===== src/rtl/axi_rd_arbiter.sv =====
`default_nettype none
// ============================================================================
// Module   : axi_rd_arbiter
// Purpose  : Two-port AXI4 read arbiter. The grant is held per burst, and the
//            port-0 urgent hint overrides round-robin fairness.
// Revision : 1.0 - initial release
// ============================================================================
module axi_rd_arbiter #(
  parameter int ADDR_WIDTH = 32,
  parameter int DATA_WIDTH = 32
) (
  input  logic                  clk,
  input  logic                  rst,

  input  logic [ADDR_WIDTH-1:0] s0_araddr,
  input  logic [7:0]            s0_arlen,
  input  logic [2:0]            s0_arsize,
  input  logic [1:0]            s0_arburst,
  input  logic                  s0_arvalid,
  output logic                  s0_arready,
  output logic [DATA_WIDTH-1:0] s0_rdata,
  output logic [1:0]            s0_rresp,
  output logic                  s0_rlast,
  output logic                  s0_rvalid,
  input  logic                  s0_rready,
  input  logic                  s0_urgent,

  input  logic [ADDR_WIDTH-1:0] s1_araddr,
  input  logic [7:0]            s1_arlen,
  input  logic [2:0]            s1_arsize,
  input  logic [1:0]            s1_arburst,
  input  logic                  s1_arvalid,
  output logic                  s1_arready,
  output logic [DATA_WIDTH-1:0] s1_rdata,
  output logic [1:0]            s1_rresp,
  output logic                  s1_rlast,
  output logic                  s1_rvalid,
  input  logic                  s1_rready,

  output logic [ADDR_WIDTH-1:0] m_axi_araddr,
  output logic [7:0]            m_axi_arlen,
  output logic [2:0]            m_axi_arsize,
  output logic [1:0]            m_axi_arburst,
  output logic                  m_axi_arvalid,
  input  logic                  m_axi_arready,
  input  logic [DATA_WIDTH-1:0] m_axi_rdata,
  input  logic [1:0]            m_axi_rresp,
  input  logic                  m_axi_rlast,
  input  logic                  m_axi_rvalid,
  output logic                  m_axi_rready,

  output logic                  grant,
  output logic                  busy,
  output logic                  protocol_err
);

  typedef enum logic [1:0] {
    IDLE = 2'd0,
    ADDR = 2'd1,
    DATA = 2'd2
  } state_t;

  state_t                r_state;
  state_t                w_state_nxt;
  logic                  r_grant;
  logic                  r_last_grant;
  logic                  r_protocol_err;
  logic [7:0]            r_beat_ctr;
  logic [ADDR_WIDTH-1:0] r_araddr;
  logic [7:0]            r_arlen;
  logic [2:0]            r_arsize;
  logic [1:0]            r_arburst;
  logic                  r_arvalid;

  logic                  w_req;
  logic                  w_winner;
  logic                  w_beat;
  logic                  w_len_hit;

  assign w_req     = s0_arvalid | s1_arvalid;
  assign w_beat    = (r_state == DATA) && m_axi_rvalid && m_axi_rready;
  assign w_len_hit = (r_beat_ctr == r_arlen);

  // Urgent beats fairness; a tie goes to the port that did not win last time.
  always_comb begin
    w_winner = 1'b0;
    if (s0_urgent && s0_arvalid) begin
      w_winner = 1'b0;
    end else if (s0_arvalid && s1_arvalid) begin
      w_winner = ~r_last_grant;
    end else if (s1_arvalid) begin
      w_winner = 1'b1;
    end
  end

  always_ff @(posedge clk) begin
    if (!rst) begin
      r_state <= IDLE;
    end else begin
      r_state <= w_state_nxt;
    end
  end

  always_comb begin
    w_state_nxt  = r_state;
    s0_arready   = 1'b0;
    s1_arready   = 1'b0;
    s0_rvalid    = 1'b0;
    s1_rvalid    = 1'b0;
    m_axi_rready = 1'b0;
    case (r_state)
      IDLE: begin
        if (w_req) begin
          s0_arready  = ~w_winner;
          s1_arready  = w_winner;
          w_state_nxt = ADDR;
        end
      end
      ADDR: begin
        if (m_axi_arready) begin
          w_state_nxt = DATA;
        end
      end
      DATA: begin
        s0_rvalid    = m_axi_rvalid & ~r_grant;
        s1_rvalid    = m_axi_rvalid &  r_grant;
        m_axi_rready = r_grant ? s1_rready : s0_rready;
        if (w_beat && m_axi_rlast) begin
          w_state_nxt = IDLE;
        end
      end
      default: w_state_nxt = IDLE;
    endcase
  end

  always_ff @(posedge clk) begin
    if (!rst) begin
      r_grant        <= 1'b0;
      r_last_grant   <= 1'b1;
      r_protocol_err <= 1'b0;
      r_beat_ctr     <= 8'd0;
      r_araddr       <= '0;
      r_arlen        <= 8'd0;
      r_arsize       <= 3'd0;
      r_arburst      <= 2'd0;
      r_arvalid      <= 1'b0;
    end else begin
      case (r_state)
        IDLE: begin
          if (w_req) begin
            r_grant    <= w_winner;
            r_beat_ctr <= 8'd0;
            r_arvalid  <= 1'b1;
            r_araddr   <= w_winner ? s1_araddr  : s0_araddr;
            r_arlen    <= w_winner ? s1_arlen   : s0_arlen;
            r_arsize   <= w_winner ? s1_arsize  : s0_arsize;
            r_arburst  <= w_winner ? s1_arburst : s0_arburst;
          end
        end
        ADDR: begin
          if (m_axi_arready) begin
            r_arvalid <= 1'b0;
          end
        end
        DATA: begin
          if (w_beat) begin
            r_beat_ctr <= r_beat_ctr + 8'd1;
            // rlast must coincide exactly with the beat numbered arlen
            if (m_axi_rlast != w_len_hit) begin
              r_protocol_err <= 1'b1;
            end
            if (m_axi_rlast) begin
              r_last_grant <= r_grant;
            end
          end
        end
        default: ;
      endcase
    end
  end

  assign m_axi_araddr  = r_araddr;
  assign m_axi_arlen   = r_arlen;
  assign m_axi_arsize  = r_arsize;
  assign m_axi_arburst = r_arburst;
  assign m_axi_arvalid = r_arvalid;

  assign s0_rdata = m_axi_rdata;
  assign s0_rresp = m_axi_rresp;
  assign s0_rlast = m_axi_rlast;
  assign s1_rdata = m_axi_rdata;
  assign s1_rresp = m_axi_rresp;
  assign s1_rlast = m_axi_rlast;

  assign grant        = r_grant;
  assign busy         = (r_state != IDLE);
  assign protocol_err = r_protocol_err;

endmodule
`default_nettype wire


===== config.mk =====
export PLATFORM = ihp-sg13g2
export DESIGN_NAME = axi_rd_arbiter
export DESIGN_NICKNAME = d
export VERILOG_FILES = /design/src/rtl/axi_rd_arbiter.sv
export SDC_FILE = /design/constraint.sdc
export NUM_CORES = 1
export LEC_CHECK = 0
export ABC_CLOCK_PERIOD_IN_PS = 1300
export BUFFER_PORTS_ARGS = -buffer_cell sg13g2_buf_4
export CAP_MARGIN = 20
export CORE_MARGIN = 20
export CORE_UTILIZATION = 44
export CTS_CLUSTER_DIAMETER = 150
export DETAILED_ROUTE_END_ITERATION = 6
export MAX_ROUTING_LAYER = Metal4
export PLACE_DENSITY = 0.82
export SYNTH_ARGS = -nofsm -noshare
export SYNTH_HDL_FRONTEND = slang
export SYNTH_SLANG_ARGS = --single-unit

===== constraint.sdc =====
create_clock -name clk -period 1.3 [get_ports clk]
set_input_delay 0.065 -clock clk [delete_from_list [all_inputs] [get_ports clk]]
set_output_delay 0.065 -clock clk [all_outputs]
set_load 0.05 [all_outputs]

## After elaboration in Yosys (flattened, before gate mapping)

Cells that the tools add are included.
Widths: inputs -> output; s select.

- Bits in registers: 59
- Input port bits: 134
- Output and inout bits: 124

- Multiplexer cells: 25
- Reduce and logical (&&, ||, !) cells: 15
- Bitwise logic cells: 6
- $add $sub $neg: 1
- Equal/unequal tests: 8

Operators by type and width:

| cell | number |
|---|---|
| $mux 32 | 1 |
| $mux 8 | 3 |
| $pmux 8 s2 | 1 |
| $reduce_and 3->1 | 5 |
| $mux 1 | 13 |
| $add 8x1->8 const B | 1 |
| $eq 8x8->1 | 1 |
| $mux 2 | 4 |
| $ne 2x2->1 const B | 3 |
| $pmux 2 s3 | 1 |
| $reduce_bool 2->1 | 3 |
| $logic_and 1x1->1 | 5 |
| $mux 3 | 1 |
| $not 1->1 | 3 |
| $and 1x1->1 | 2 |
| $eq 2x1->1 const B | 1 |
| $eq 2x2->1 const B | 1 |
| $logic_not 2->1 | 1 |
| $ne 2x1->1 const B | 1 |
| $pmux 1 s2 | 1 |
| $reduce_and 2->1 | 1 |
| $ne 1x1->1 | 1 |
| $or 1x1->1 | 1 |

## Longest topological paths before layout

Gate-level depths: netlist of the first run.

- Depth in word-level cells: 6
- Depth in mapped cells: 8

## Least setup slack after synthesis of the first run

OpenSTA, ideal clock, no wires.

- Path kind: reg-to-reg
- From: reg r_grant, in the netlist grant
- To: reg r_beat_ctr[2]
- Clock period less this slack: 1138 ps
- Data arrival time: 1015 ps
- Path slack: 162 ps
- Buffers on the path: 1
- Cell stages (with the launch flop): 7
- Path through: dfrbpq_1 > mux2_1 > and3_1 > buf_2 > nand3_1 > xor2_1 > nor2_1

- Cells in the longest elaborated chain, start to end: 5

RTL lines:

| what | line | source |
|---|---|---|
| from (decl) | 65 | `logic r_grant;` |
| from (signal assigned) | 151 | `r_grant <= w_winner;` |
| $mux 1 | 127 | `m_axi_rready = r_grant ? s1_rready : s0_rready;` |
| $mux 1 | 111 | `case (r_state)` |
| $logic_and 1x1->1 | 81 | `assign w_beat = (r_state == DATA) && m_axi_rvalid && m_axi_rready;` |
| $ne 2x2->1 (no source line) | -- |  |
| $reduce_and 3->1 (no source line) | -- |  |
| to (signal assigned) | 167 | `r_beat_ctr <= r_beat_ctr + 8'd1;` |
| to (decl) | 68 | `logic [7:0] r_beat_ctr;` |

Every way passes these cells.
A chain may end at the register's enable or synchronous reset.

## Worst setup path after layout of the first run

- From: reg r_state[0]
- To: out s0_arready

- Cells in the longest elaborated chain, start to end: 2

RTL lines:

| what | line | source |
|---|---|---|
| from (decl) | 63 | `state_t r_state;` |
| from (signal assigned) | 100 | `r_state <= w_state_nxt;` |
| $logic_not 2->1 | 111 |  |
| $mux 1 | 111 |  |
| to (decl) | 20 | `output logic s0_arready,` |

Every way passes these cells.

==> results of run 1 <==
-- power breakdown --
part	internal, uW	switching (uW)
Combinational	520	598
Clock	936	528
Sequential	2640	63.0
Total	4090	1190
-- cell type report --
| class | instances | share of cell area |
|---|---|---|
| clock inverter | 5 | 0.00295 |
| clock buffer | 17 | 0.0424 |
| multi-input combinational | 244 | 0.266 |
| timing repair buffer | 218 | 0.328 |
| sequential | 59 | 0.313 |
| tie | 59 | 0.0464 |
| inverter | 1 | 0.000589 |
-- synthesized netlist by cell type, drive strengths merged --
| master | instances | area [um^2] |
|---|---|---|
| a22oi | 13 | 141 |
| nand3 | 6 | 54.4 |
| nand2b | 1 | 9.07 |
| and3 | 2 | 25.4 |
| nor4 | 2 | 21.8 |
| and4 | 1 | 14.5 |
| a21oi | 46 | 417 |
| nand2 | 74 | 541 |
| inv | 1 | 5.44 |
| and2 | 2 | 18.1 |
| nor2 | 31 | 232 |
| nor3 | 10 | 90.7 |
| dfrbpq | 59 | 2890 |
| buf | 92 | 753 |
| nand4 | 2 | 21.8 |
| mux2 | 33 | 599 |
| or4 | 1 | 14.5 |
| xnor2 | 1 | 14.5 |
| xor2 | 12 | 174 |
| tiehi | 1 | 7.26 |
| nor2b | 2 | 21.8 |
| or2 | 2 | 20.0 |
| o21ai | 3 | 27.2 |
-- metal layers --
| layer | track usage | vias up | wire length [um] |
|---|---|---|---|
| Metal3 | 0.129 | 65 | 6690 |
| Metal5 | - | - | 0 |
| Metal2 | 0.236 | 1433 | 8970 |
| Metal1 | - | 1653 | - |
| Metal4 | 0.00168 | 0 | 488 |
-- worst paths after layout --
check / from / cells past startpoint / to
setup / recovery: r_state[0] / 5 / s0_arready
hold / removal: s0_araddr[9] / 4 / m_axi_araddr[9]
setup reg to reg: r_last_grant / 7 / m_axi_arlen[7]
hold reg to reg: m_axi_araddr[7] / 2 / m_axi_araddr[7]
-- layout by cell type, fill, tap and decap left out, drive strengths merged --
master,count
nand2,74
o21ai,3
buf,206
nor2,31
mux2,33
nand2b,1
nand3,6
and3,2
nand4,2
nor2b,2
nor4,2
a22oi,13
or4,1
nor3,10
or2,2
dlygate4sd3,29
a21oi,46
and4,1
and2,2
tiehi,59
xnor2,1
dfrbpq,59
xor2,12
inv,6
-- sequential cells by signal, indices dropped and copies added (netlist names), 2 cells and up --
register / flops
m_axi_araddr: 32
m_axi_arburst: 2
m_axi_arlen: 8
m_axi_arsize: 3
r_beat_ctr: 8
r_state: 2
-- worst max-delay path: cells and delay by family, from the launching register on --
kind	cells	cell delay [ns]
simple gates	3	0.38
flops	1	0.19
buf+inv	2	0.24
-- cell families after synthesis --
kind of cell / after synthesis / share of synthesized area
xor+xnor: 13 / 0.0309
mux: 33 / 0.0979
flops: 59 / 0.473
other cells: 1 / 0.00119
compound gates: 62 / 0.0958
simple gates: 136 / 0.177
buf+inv: 93 / 0.124
-- through the flow --
stage | utilization | power, uW | setup WS (ns)
finish | 0.693 | 5280 | 0.0907
global route | 0.693 | 5480 | 0.0111
CTS | 0.689 | 5300 | 0.0263
detailed placement | 0.622 | 3770 | 0.0657
global placement | 0.622 | 3740 | 0.140
floorplan | - | 3530 | 0.162
-- repair_timing --
action	4_1_cts	5_1_grt
endpoints found under the hold margin	23	1
setup endpoints to repair	2	5
resized for setup	1	2
setup buffers	1	3
pin swaps	1	0
hold buffers	28	1
==> flow_summary.toml, run 1 <==
[timing]
fmaxAchievable_mhz = 827
max_slew.worst_pin.slew_ns = 0.195
final_slew_viol_count = 0
slew-limit-headroom = 0.922
timing.clock.skew_ns = 0.00293
drv_fanout = 1
timing_hold_violations_final = 0
holdWs_ns = 0.0297
totalNegativeSetupSlack_ns = 0
setup_viol = 0
final_min_period_over_clock_period = 0.930
timing.final.crit_period_ns = 1.21
rsz0062_at_grt = "no"

[global_routing]
gr-total-overflow = 0
grtUsageTotal = 0.123
antenna_violations_before_repair = 0
wire_length_of_the_first_global_routing_pass_mm = 24.0
number_of_global_route_vias_before_repair = 3339
grt_start_max_net_pins = 17

[clock_tree]
clk_transition_reported_paths_ns = 0.03
tritoncts_clock_tree = "built"
cts_htree_levels = 4
ctsLongestPathBuffers = 2
clock_sinks = 59
clk_root_buffer_cell = "sg13g2_buf_4"
tritoncts.num_buffers = 17
worstSkewPairLatency_ns = 0.33

[floorplanning]
num_io_pins = 258
core_area_um2 = 13300
taps = 0
placementRows = 30
floorplan.initialDensity = 0.459
die_height_um = 158
die_area_um2 = 24900
die_width_um = 158

[setup_path]
setup.reg_to_reg.worst_slack_ns = 0.09
cp_data_required_time_ns = 1.24
timing.critical_path.fanout_max = 8
criticalPathCategory = "flip-flop to primary output"
endpoint_kind = "primary output"
start_kind = "flip-flop"
cell_by_cell_listing_of_the_critical_path = "or2_2 -> nor2_2 -> and2_2 -> buf_4 -> buf_8"
timing.critical_path.slowest_cell_delay_ns = 0.19
timing.critical_path.slowest_stage_cell = "sg13g2_dfrbpq_1"
worst-endpoint-arrival_ns = 1.14

[drt]
routedWlPerCell_um = 26.8
firstDrtPassIters = 4
ant_nets = 0
route.final.wire_length_mm = 16.1
dr.first_iter.drc_count = 105
vias = 3151
vias_per_cell = 5.23
drc_errors = 0

[power]
power_density_nw_per_um2 = 572
peakVddDrop_mv = 7.07
leakage_uw = 0.340

[place]
detailedPlacementHpwl_mm = 12.6
buffer_ports.inserted = 155
detailed_place.area_um2 = 8300
globalplace.congestion = 0.740
numPlacedInstances = 548

[logic_synthesis]
synth-seq-cells = 59
syn-mean-instance-area_um2 = 15.4
synthesis.instances = 397
post_synth_instance_area_um2 = 6110
synth_sequential_area_ratio = 0.473
synth_warnings = 1
synth.distinct_cells = 30

[cells_and_area]
fraction_of_final_layout_cells_with_drive_strength_greater_than_1 = 0.315
nFillCells = 622
layout-area-overhead-vs-synth_pct = 51.0
layout.area.seq_um2 = 2890
diodes = 0
multiInputGateArea_um2 = 2460
stdcell_area_um2 = 9240
final_net_count = 734
layout.cells.non_filler = 603

[status]
outcome = "finished, violations left"
violated_checks = "fanout limit"

[flow_run]
drv_cap = 0

[worst_hold_path]
hold_path_class = "primary input to flip-flop"
Note: power is estimated with default switching activity, not from simulation.
==> run 2: changes to the inputs <==
--- a/config.mk
+++ b/config.mk
@@ -8,6 +8,7 @@
 export ABC_CLOCK_PERIOD_IN_PS = 1300
 export BUFFER_PORTS_ARGS = -buffer_cell sg13g2_buf_4
 export CAP_MARGIN = 20
+export CORE_ASPECT_RATIO = 0.6
 export CORE_MARGIN = 20
 export CORE_UTILIZATION = 44
 export CTS_CLUSTER_DIAMETER = 150
==> run 2 against run 1 <==
  * Cell count shrank 1.7%
  * Global-route usage fell by 0.44 points
  * Largest power group unchanged
  * Non-clock buffer count shrank 10
  * Die area increased by 1.2%
  * Sequential share of layout area down 0.48 points
  * Combinational power is 4% lower
  * Via count fell by 2.6%
  * Sequential cell count unchanged
  * Critical path depth is the same
  * Worst setup slack worse by 0.0067 ns
  * Largest cell class is now sequential cells
  * Clock power up 74%
  * The run still ends with fanout limit unresolved
==> flow_summary.toml, run 2 (synthesized netlist as in run 1, its figures left out) <==
[cells_and_area]
final_common_cell = "sg13g2_buf_4"
layout-area-overhead-vs-synth_pct = 53.4
diodes = 0
stdcell_area_um2 = 9380
final_net_count = 724
largest_reg_flops = 32
layout.cells.most_common_list = "158 x sg13g2_buf_4, 73 x sg13g2_nand2_1, 59 x sg13g2_dfrbpq_1, 59 x sg13g2_tiehi, 46 x sg13g2_a21oi_1"
fraction_of_final_layout_cells_with_drive_strength_greater_than_1 = 0.314
final_core_density = 0.711

[status]
outcome = "finished, violations left"
violated_checks = "fanout limit"

[setup_path]
worstReg2RegStart = "r_last_grant"
crit_path_frequent_cell = "sg13g2_buf_4"
worstSetupStartpoint = "r_state[0]"
start_kind = "flip-flop"
criticalPathCategory = "flip-flop to primary output"
worst-endpoint-arrival_ns = 1.15
depth_of_the_worst_register_to_register_path = 8
cell_by_cell_listing_of_the_critical_path = "or2_2 -> nor2_2 -> and2_2 -> buf_4 -> buf_4"
timing.critical_path.slowest_stage_cell = "sg13g2_dfrbpq_1"
timing.critical_path.slowest_cell_delay_ns = 0.19
timing.critical_path.fanout_max = 8
cp_data_required_time_ns = 1.24
endpoint_kind = "primary output"

[clock_tree]
clk_root_buffer_cell = "sg13g2_buf_8"
tritoncts_clock_tree = "built"
ctsLongestPathBuffers = 2
clk_transition_reported_paths_ns = 0.03
tritoncts.num_buffers = 17
cts_htree_levels = 4
clock_sinks = 59
worstSkewPairLatency_ns = 0.29

[place]
detailed_place.area_um2 = 8300
globalplace.congestion = 0.786
buffer_ports.inserted = 155
detailedPlacementHpwl_mm = 13.1

[global_routing]
wire_length_of_the_first_global_routing_pass_mm = 24.1
grt_start_max_net_pins = 17
gr-total-overflow = 0
number_of_global_route_vias_before_repair = 3416
grtUsageTotal = 0.118
antenna_violations_before_repair = 0

[power]
power_switching_uw = 1340
power_frac_clock = 0.401
power.sequential.fraction = 0.428
switching_share = 0.213
leakage_uw = 0.327
logic_gate_share_of_total_power = 0.171
power_report.internal_total_uw = 4980
power_density_nw_per_um2 = 674
peakVddDrop_mv = 6.68

[drt]
detail_route.wirelength.metal2_mm = 8.05
metal4WireLength_um = 165
vias_per_cell = 5.18
route.final.wire_length_mm = 16.1
routedWlPerCell_um = 27.2
dr.first_iter.drc_count = 118
firstDrtPassIters = 4
highest_signal_layer = "Metal4"
metal3RoutedLength_mm = 7.91
ant_nets = 0
vias = 3070
drc_errors = 0

[timing]
timing.clock.skew_ns = 0.00575
slew-limit-headroom = 0.916
setup_viol = 0
drv_fanout = 1
totalNegativeSetupSlack_ns = 0
rsz0062_at_grt = "no"
fmaxAchievable_mhz = 822
max_slew.worst_pin.slew_ns = 0.211
final_slew_viol_count = 0
final_min_period_over_clock_period = 0.935
timing.final.crit_period_ns = 1.22
timing_hold_violations_final = 0
holdWs_ns = 0.0162

[worst_hold_path]
min_from = "s1_araddr[28]"
hold_path_class = "primary input to flip-flop"
hold-path-cell-count = 3

[floorplanning]
floorplan.initialDensity = 0.464
taps = 0
placementRows = 23
die_area_um2 = 25200
die_width_um = 192
core_area_um2 = 13200
num_io_pins = 258
die_height_um = 131

[flow_run]
drv_cap = 0
==> run 2: critical path: cells and delay by family (launching register included) <==
family        cells  cell delay, ns
buf+inv           2            0.27
flops             1            0.19
simple gates      3            0.40
==> run 2: path summary, 6_finish.rpt <==
kind / end / slack [ns]
max reg2reg: m_axi_araddr[12] / 0.16
min reg2reg: m_axi_araddr[27] / 0.29
min: m_axi_araddr[28] / 0.02
max: s0_arready / 0.08
==> run 2: metrics by stage <==
stage / std cells / worst slack (ns) / total power [uW]
5_1_grt: 593 / 0.00984 / 6510
3_3_place_gp: 552 / 0.226 / 3750
6_report: 593 / 0.0840 / 6320
2_1_floorplan: 455 / 0.162 / 3530
4_1_cts: 590 / 0.0497 / 6350
3_5_place_dp: 552 / 0.171 / 3770
==> run 2: what timing repair did <==
action / in CTS / in global routing
setup buffers: 0 / 2
hold buffers: 16 / 1
endpoints found under the setup margin: 2 / 2
gates resized for setup: 3 / 1
cloned: 0 / 0
hold endpoints to repair: 12 / 1
pin swaps: 0 / 1
==> run 2: per-layer routing <==
layer	GRT usage	vias to the layer above
Metal1	-	1634
Metal2	0.193	1400
Metal3	0.153	36
Metal4	0.000176	0
Metal5	-	-
==> run 2: power groups by stage <==
stage,registers (uW),clock network [uW],logic (uW)
floorplan,2930,0,593
global placement,2720,0,1030
detailed placement,2730,0,1040
CTS,2710,2560,1080
global route,2720,2640,1150
finish,2700,2540,1080
==> run 2: area by class of cell <==
cell class | count | area (um^2)
clock buffer | 17 | 749
clock inverter | 5 | 27.2
timing repair buffer | 208 | 2820
fill | 606 | 3810
multi-input combinational | 244 | 2460
sequential | 59 | 2890
tie | 59 | 428
inverter | 1 | 5.44
==> run 3: changes to the inputs <==
--- a/config.mk
+++ b/config.mk
@@ -15,6 +15,7 @@
 export DETAILED_ROUTE_END_ITERATION = 6
 export MAX_ROUTING_LAYER = Metal4
 export PLACE_DENSITY = 0.82
+export RECOVER_POWER = 100
 export SYNTH_ARGS = -nofsm -noshare
 export SYNTH_HDL_FRONTEND = slang
 export SYNTH_SLANG_ARGS = --single-unit
==> run 3 against run 2 <==
  * The run still ends with fanout limit unresolved
  * Power shrank 1.7%
  * Sequential power is essentially flat
  * Utilization shrank 3.0 points
  * Sequential cell count is the same
  * Wire length grew 0.20%
  * Critical path type is now flip-flop to flip-flop
  * Highest routed layer unchanged
==> flow_summary.toml, run 3 (synthesized netlist as in run 1, its figures left out) <==
[cells_and_area]
layout.cells.most_common_list = "104 x sg13g2_buf_4, 83 x sg13g2_buf_1, 73 x sg13g2_nand2_1"
layout.cells.non_filler = 593
layout-area-overhead-vs-synth_pct = 46.9
final_common_cell = "sg13g2_buf_4"
fraction_of_final_layout_cells_with_drive_strength_greater_than_1 = 0.218
largest_reg_flops = 32
diodes = 0
final_net_count = 724

[place]
detailedPlacementHpwl_mm = 13.1
globalplace.congestion = 0.786
numPlacedInstances = 552
buffer_ports.inserted = 155

[timing]
final_min_period_over_clock_period = 0.929
final_slew_viol_count = 0
timing.clock.skew_ns = 0.00539
setup_viol = 0
holdWs_ns = 0.0148
timing_hold_violations_final = 0
slew-limit-headroom = 0.893
rsz0062_at_grt = "no"
drv_fanout = 1
timing.final.crit_period_ns = 1.21
fmaxAchievable_mhz = 828
totalNegativeSetupSlack_ns = 0
max_slew.worst_pin.slew_ns = 0.269

[power]
power_frac_clock = 0.408
peakVddDrop_mv = 8.11
power_density_nw_per_um2 = 692
leakage_uw = 0.338
power_report.internal_total_uw = 4880
power.sequential.fraction = 0.434
power_switching_uw = 1340
logic_gate_share_of_total_power = 0.158
switching_share = 0.215

[drt]
route.final.wire_length_mm = 16.2
drc_errors = 0
firstDrtPassIters = 4
vias = 3100
vias_per_cell = 5.23
routedWlPerCell_um = 27.3
ant_nets = 0
dr.first_iter.drc_count = 129

[floorplanning]
die_width_um = 192
num_io_pins = 258
core_area_um2 = 13200
taps = 0
die_height_um = 131
die_area_um2 = 25200
placementRows = 23
floorplan.initialDensity = 0.464

[setup_path]
endpoint_kind = "flip-flop"
timing.critical_path.slowest_stage_cell = "sg13g2_dfrbpq_1"
worstReg2RegStart = "r_last_grant"
timing.critical_path.slowest_cell_delay_ns = 0.18
worstSetupStartpoint = "r_last_grant"
crit_path_frequent_cell = "sg13g2_buf_1"
start_kind = "flip-flop"
cp_data_required_time_ns = 1.46
worst-endpoint-arrival_ns = 1.37
timing.critical_path.fanout_max = 8
cell_by_cell_listing_of_the_critical_path = "o21ai_1 -> nand2_2 -> buf_1 -> buf_2 -> buf_1 -> mux2_1 -> nand2_1 -> a21oi_1"
criticalPathCategory = "flip-flop to flip-flop"

[clock_tree]
clk_transition_reported_paths_ns = 0.03
tritoncts_clock_tree = "built"
tritoncts.num_buffers = 17
worstSkewPairLatency_ns = 0.29
cts_htree_levels = 4
ctsLongestPathBuffers = 2
clk_root_buffer_cell = "sg13g2_buf_8"
clock_sinks = 59

[global_routing]
wire_length_of_the_first_global_routing_pass_mm = 24.1
antenna_violations_before_repair = 0
grtUsageTotal = 0.118
number_of_global_route_vias_before_repair = 3416
grt_start_max_net_pins = 17
gr-total-overflow = 0

[flow_run]
drv_cap = 0

[worst_hold_path]
hold_path_class = "primary input to flip-flop"
min_from = "s1_araddr[28]"

[status]
violated_checks = "fanout limit"
outcome = "finished, violations left"
==> run 3: cell count changes in the layout (fill, tap and decap cells not counted) <==
cell            change
sg13g2_nor2_2       -1
sg13g2_nor2_1       +1
sg13g2_buf_1       +55
sg13g2_nor2b_1      +1
sg13g2_nor2b_2      -1
sg13g2_buf_2        -1
sg13g2_buf_4       -54
==> run 3: worst paths after layout <==
kind,depth (start not counted),slack [ns],end
worst max-delay path,8,0.09,m_axi_araddr[12]
worst min-delay path,3,0.01,m_axi_araddr[28]
worst max register to register,8,0.09,m_axi_araddr[12]
worst min register to register,2,0.29,m_axi_araddr[27]
==> run 3: area by class of cell <==
type	count	area (um^2)
Clock inverter	5	27.2
Inverter	1	5.44
Tie cell	59	428
Sequential cell	59	2890
Multi-Input combinational cell	244	2450
Clock buffer	17	749
Timing Repair Buffer	208	2430
Fill cell	641	4210
==> run 3: power by group through the flow <==
stage	Sequential, uW	Combinational (uW)	Clock (uW)
detailed placement	2730	1040	0
global route	2710	1060	2640
global placement	2720	1030	0
floorplan	2930	593	0
finish	2700	985	2540
CTS	2710	1080	2560
==> run 3: worst max-delay path: cells and delay by family (launching register included) <==
kind,cells,cell delay (ns)
buf+inv,3,0.39
simple gates,2,0.14
flops,1,0.18
compound gates,2,0.19
mux,1,0.17
==> run 3: metrics by stage <==
step | area (um^2) | setup slack, ns | power, uW | utilization
final | 8980 | 0.0925 | 6220 | 0.681
after global routing | 8980 | 0.00754 | 6400 | 0.681
after CTS | 9340 | 0.0497 | 6350 | 0.709
after detailed placement | 8300 | 0.171 | 3770 | 0.629
after global placement | 8300 | 0.226 | 3750 | 0.629
after floorplan | 6540 | 0.162 | 3530 | -
==> run 3: timing repair <==
item	4_1_cts	5_1_grt
cloned	0	0
hold endpoints to repair	12	1
setup endpoints to repair	2	2
hold buffers	16	1
setup buffers	0	2
gates resized for setup	3	1
pin swaps	0	1
==> run 3: metal layers <==
layer   track usage  wire, um  vias to the layer above
Metal5            -         0                        -
Metal1            -         -                     1634
Metal3        0.153      7940                       67
Metal4     0.000176       309                        0
Metal2        0.193      7910                     1399
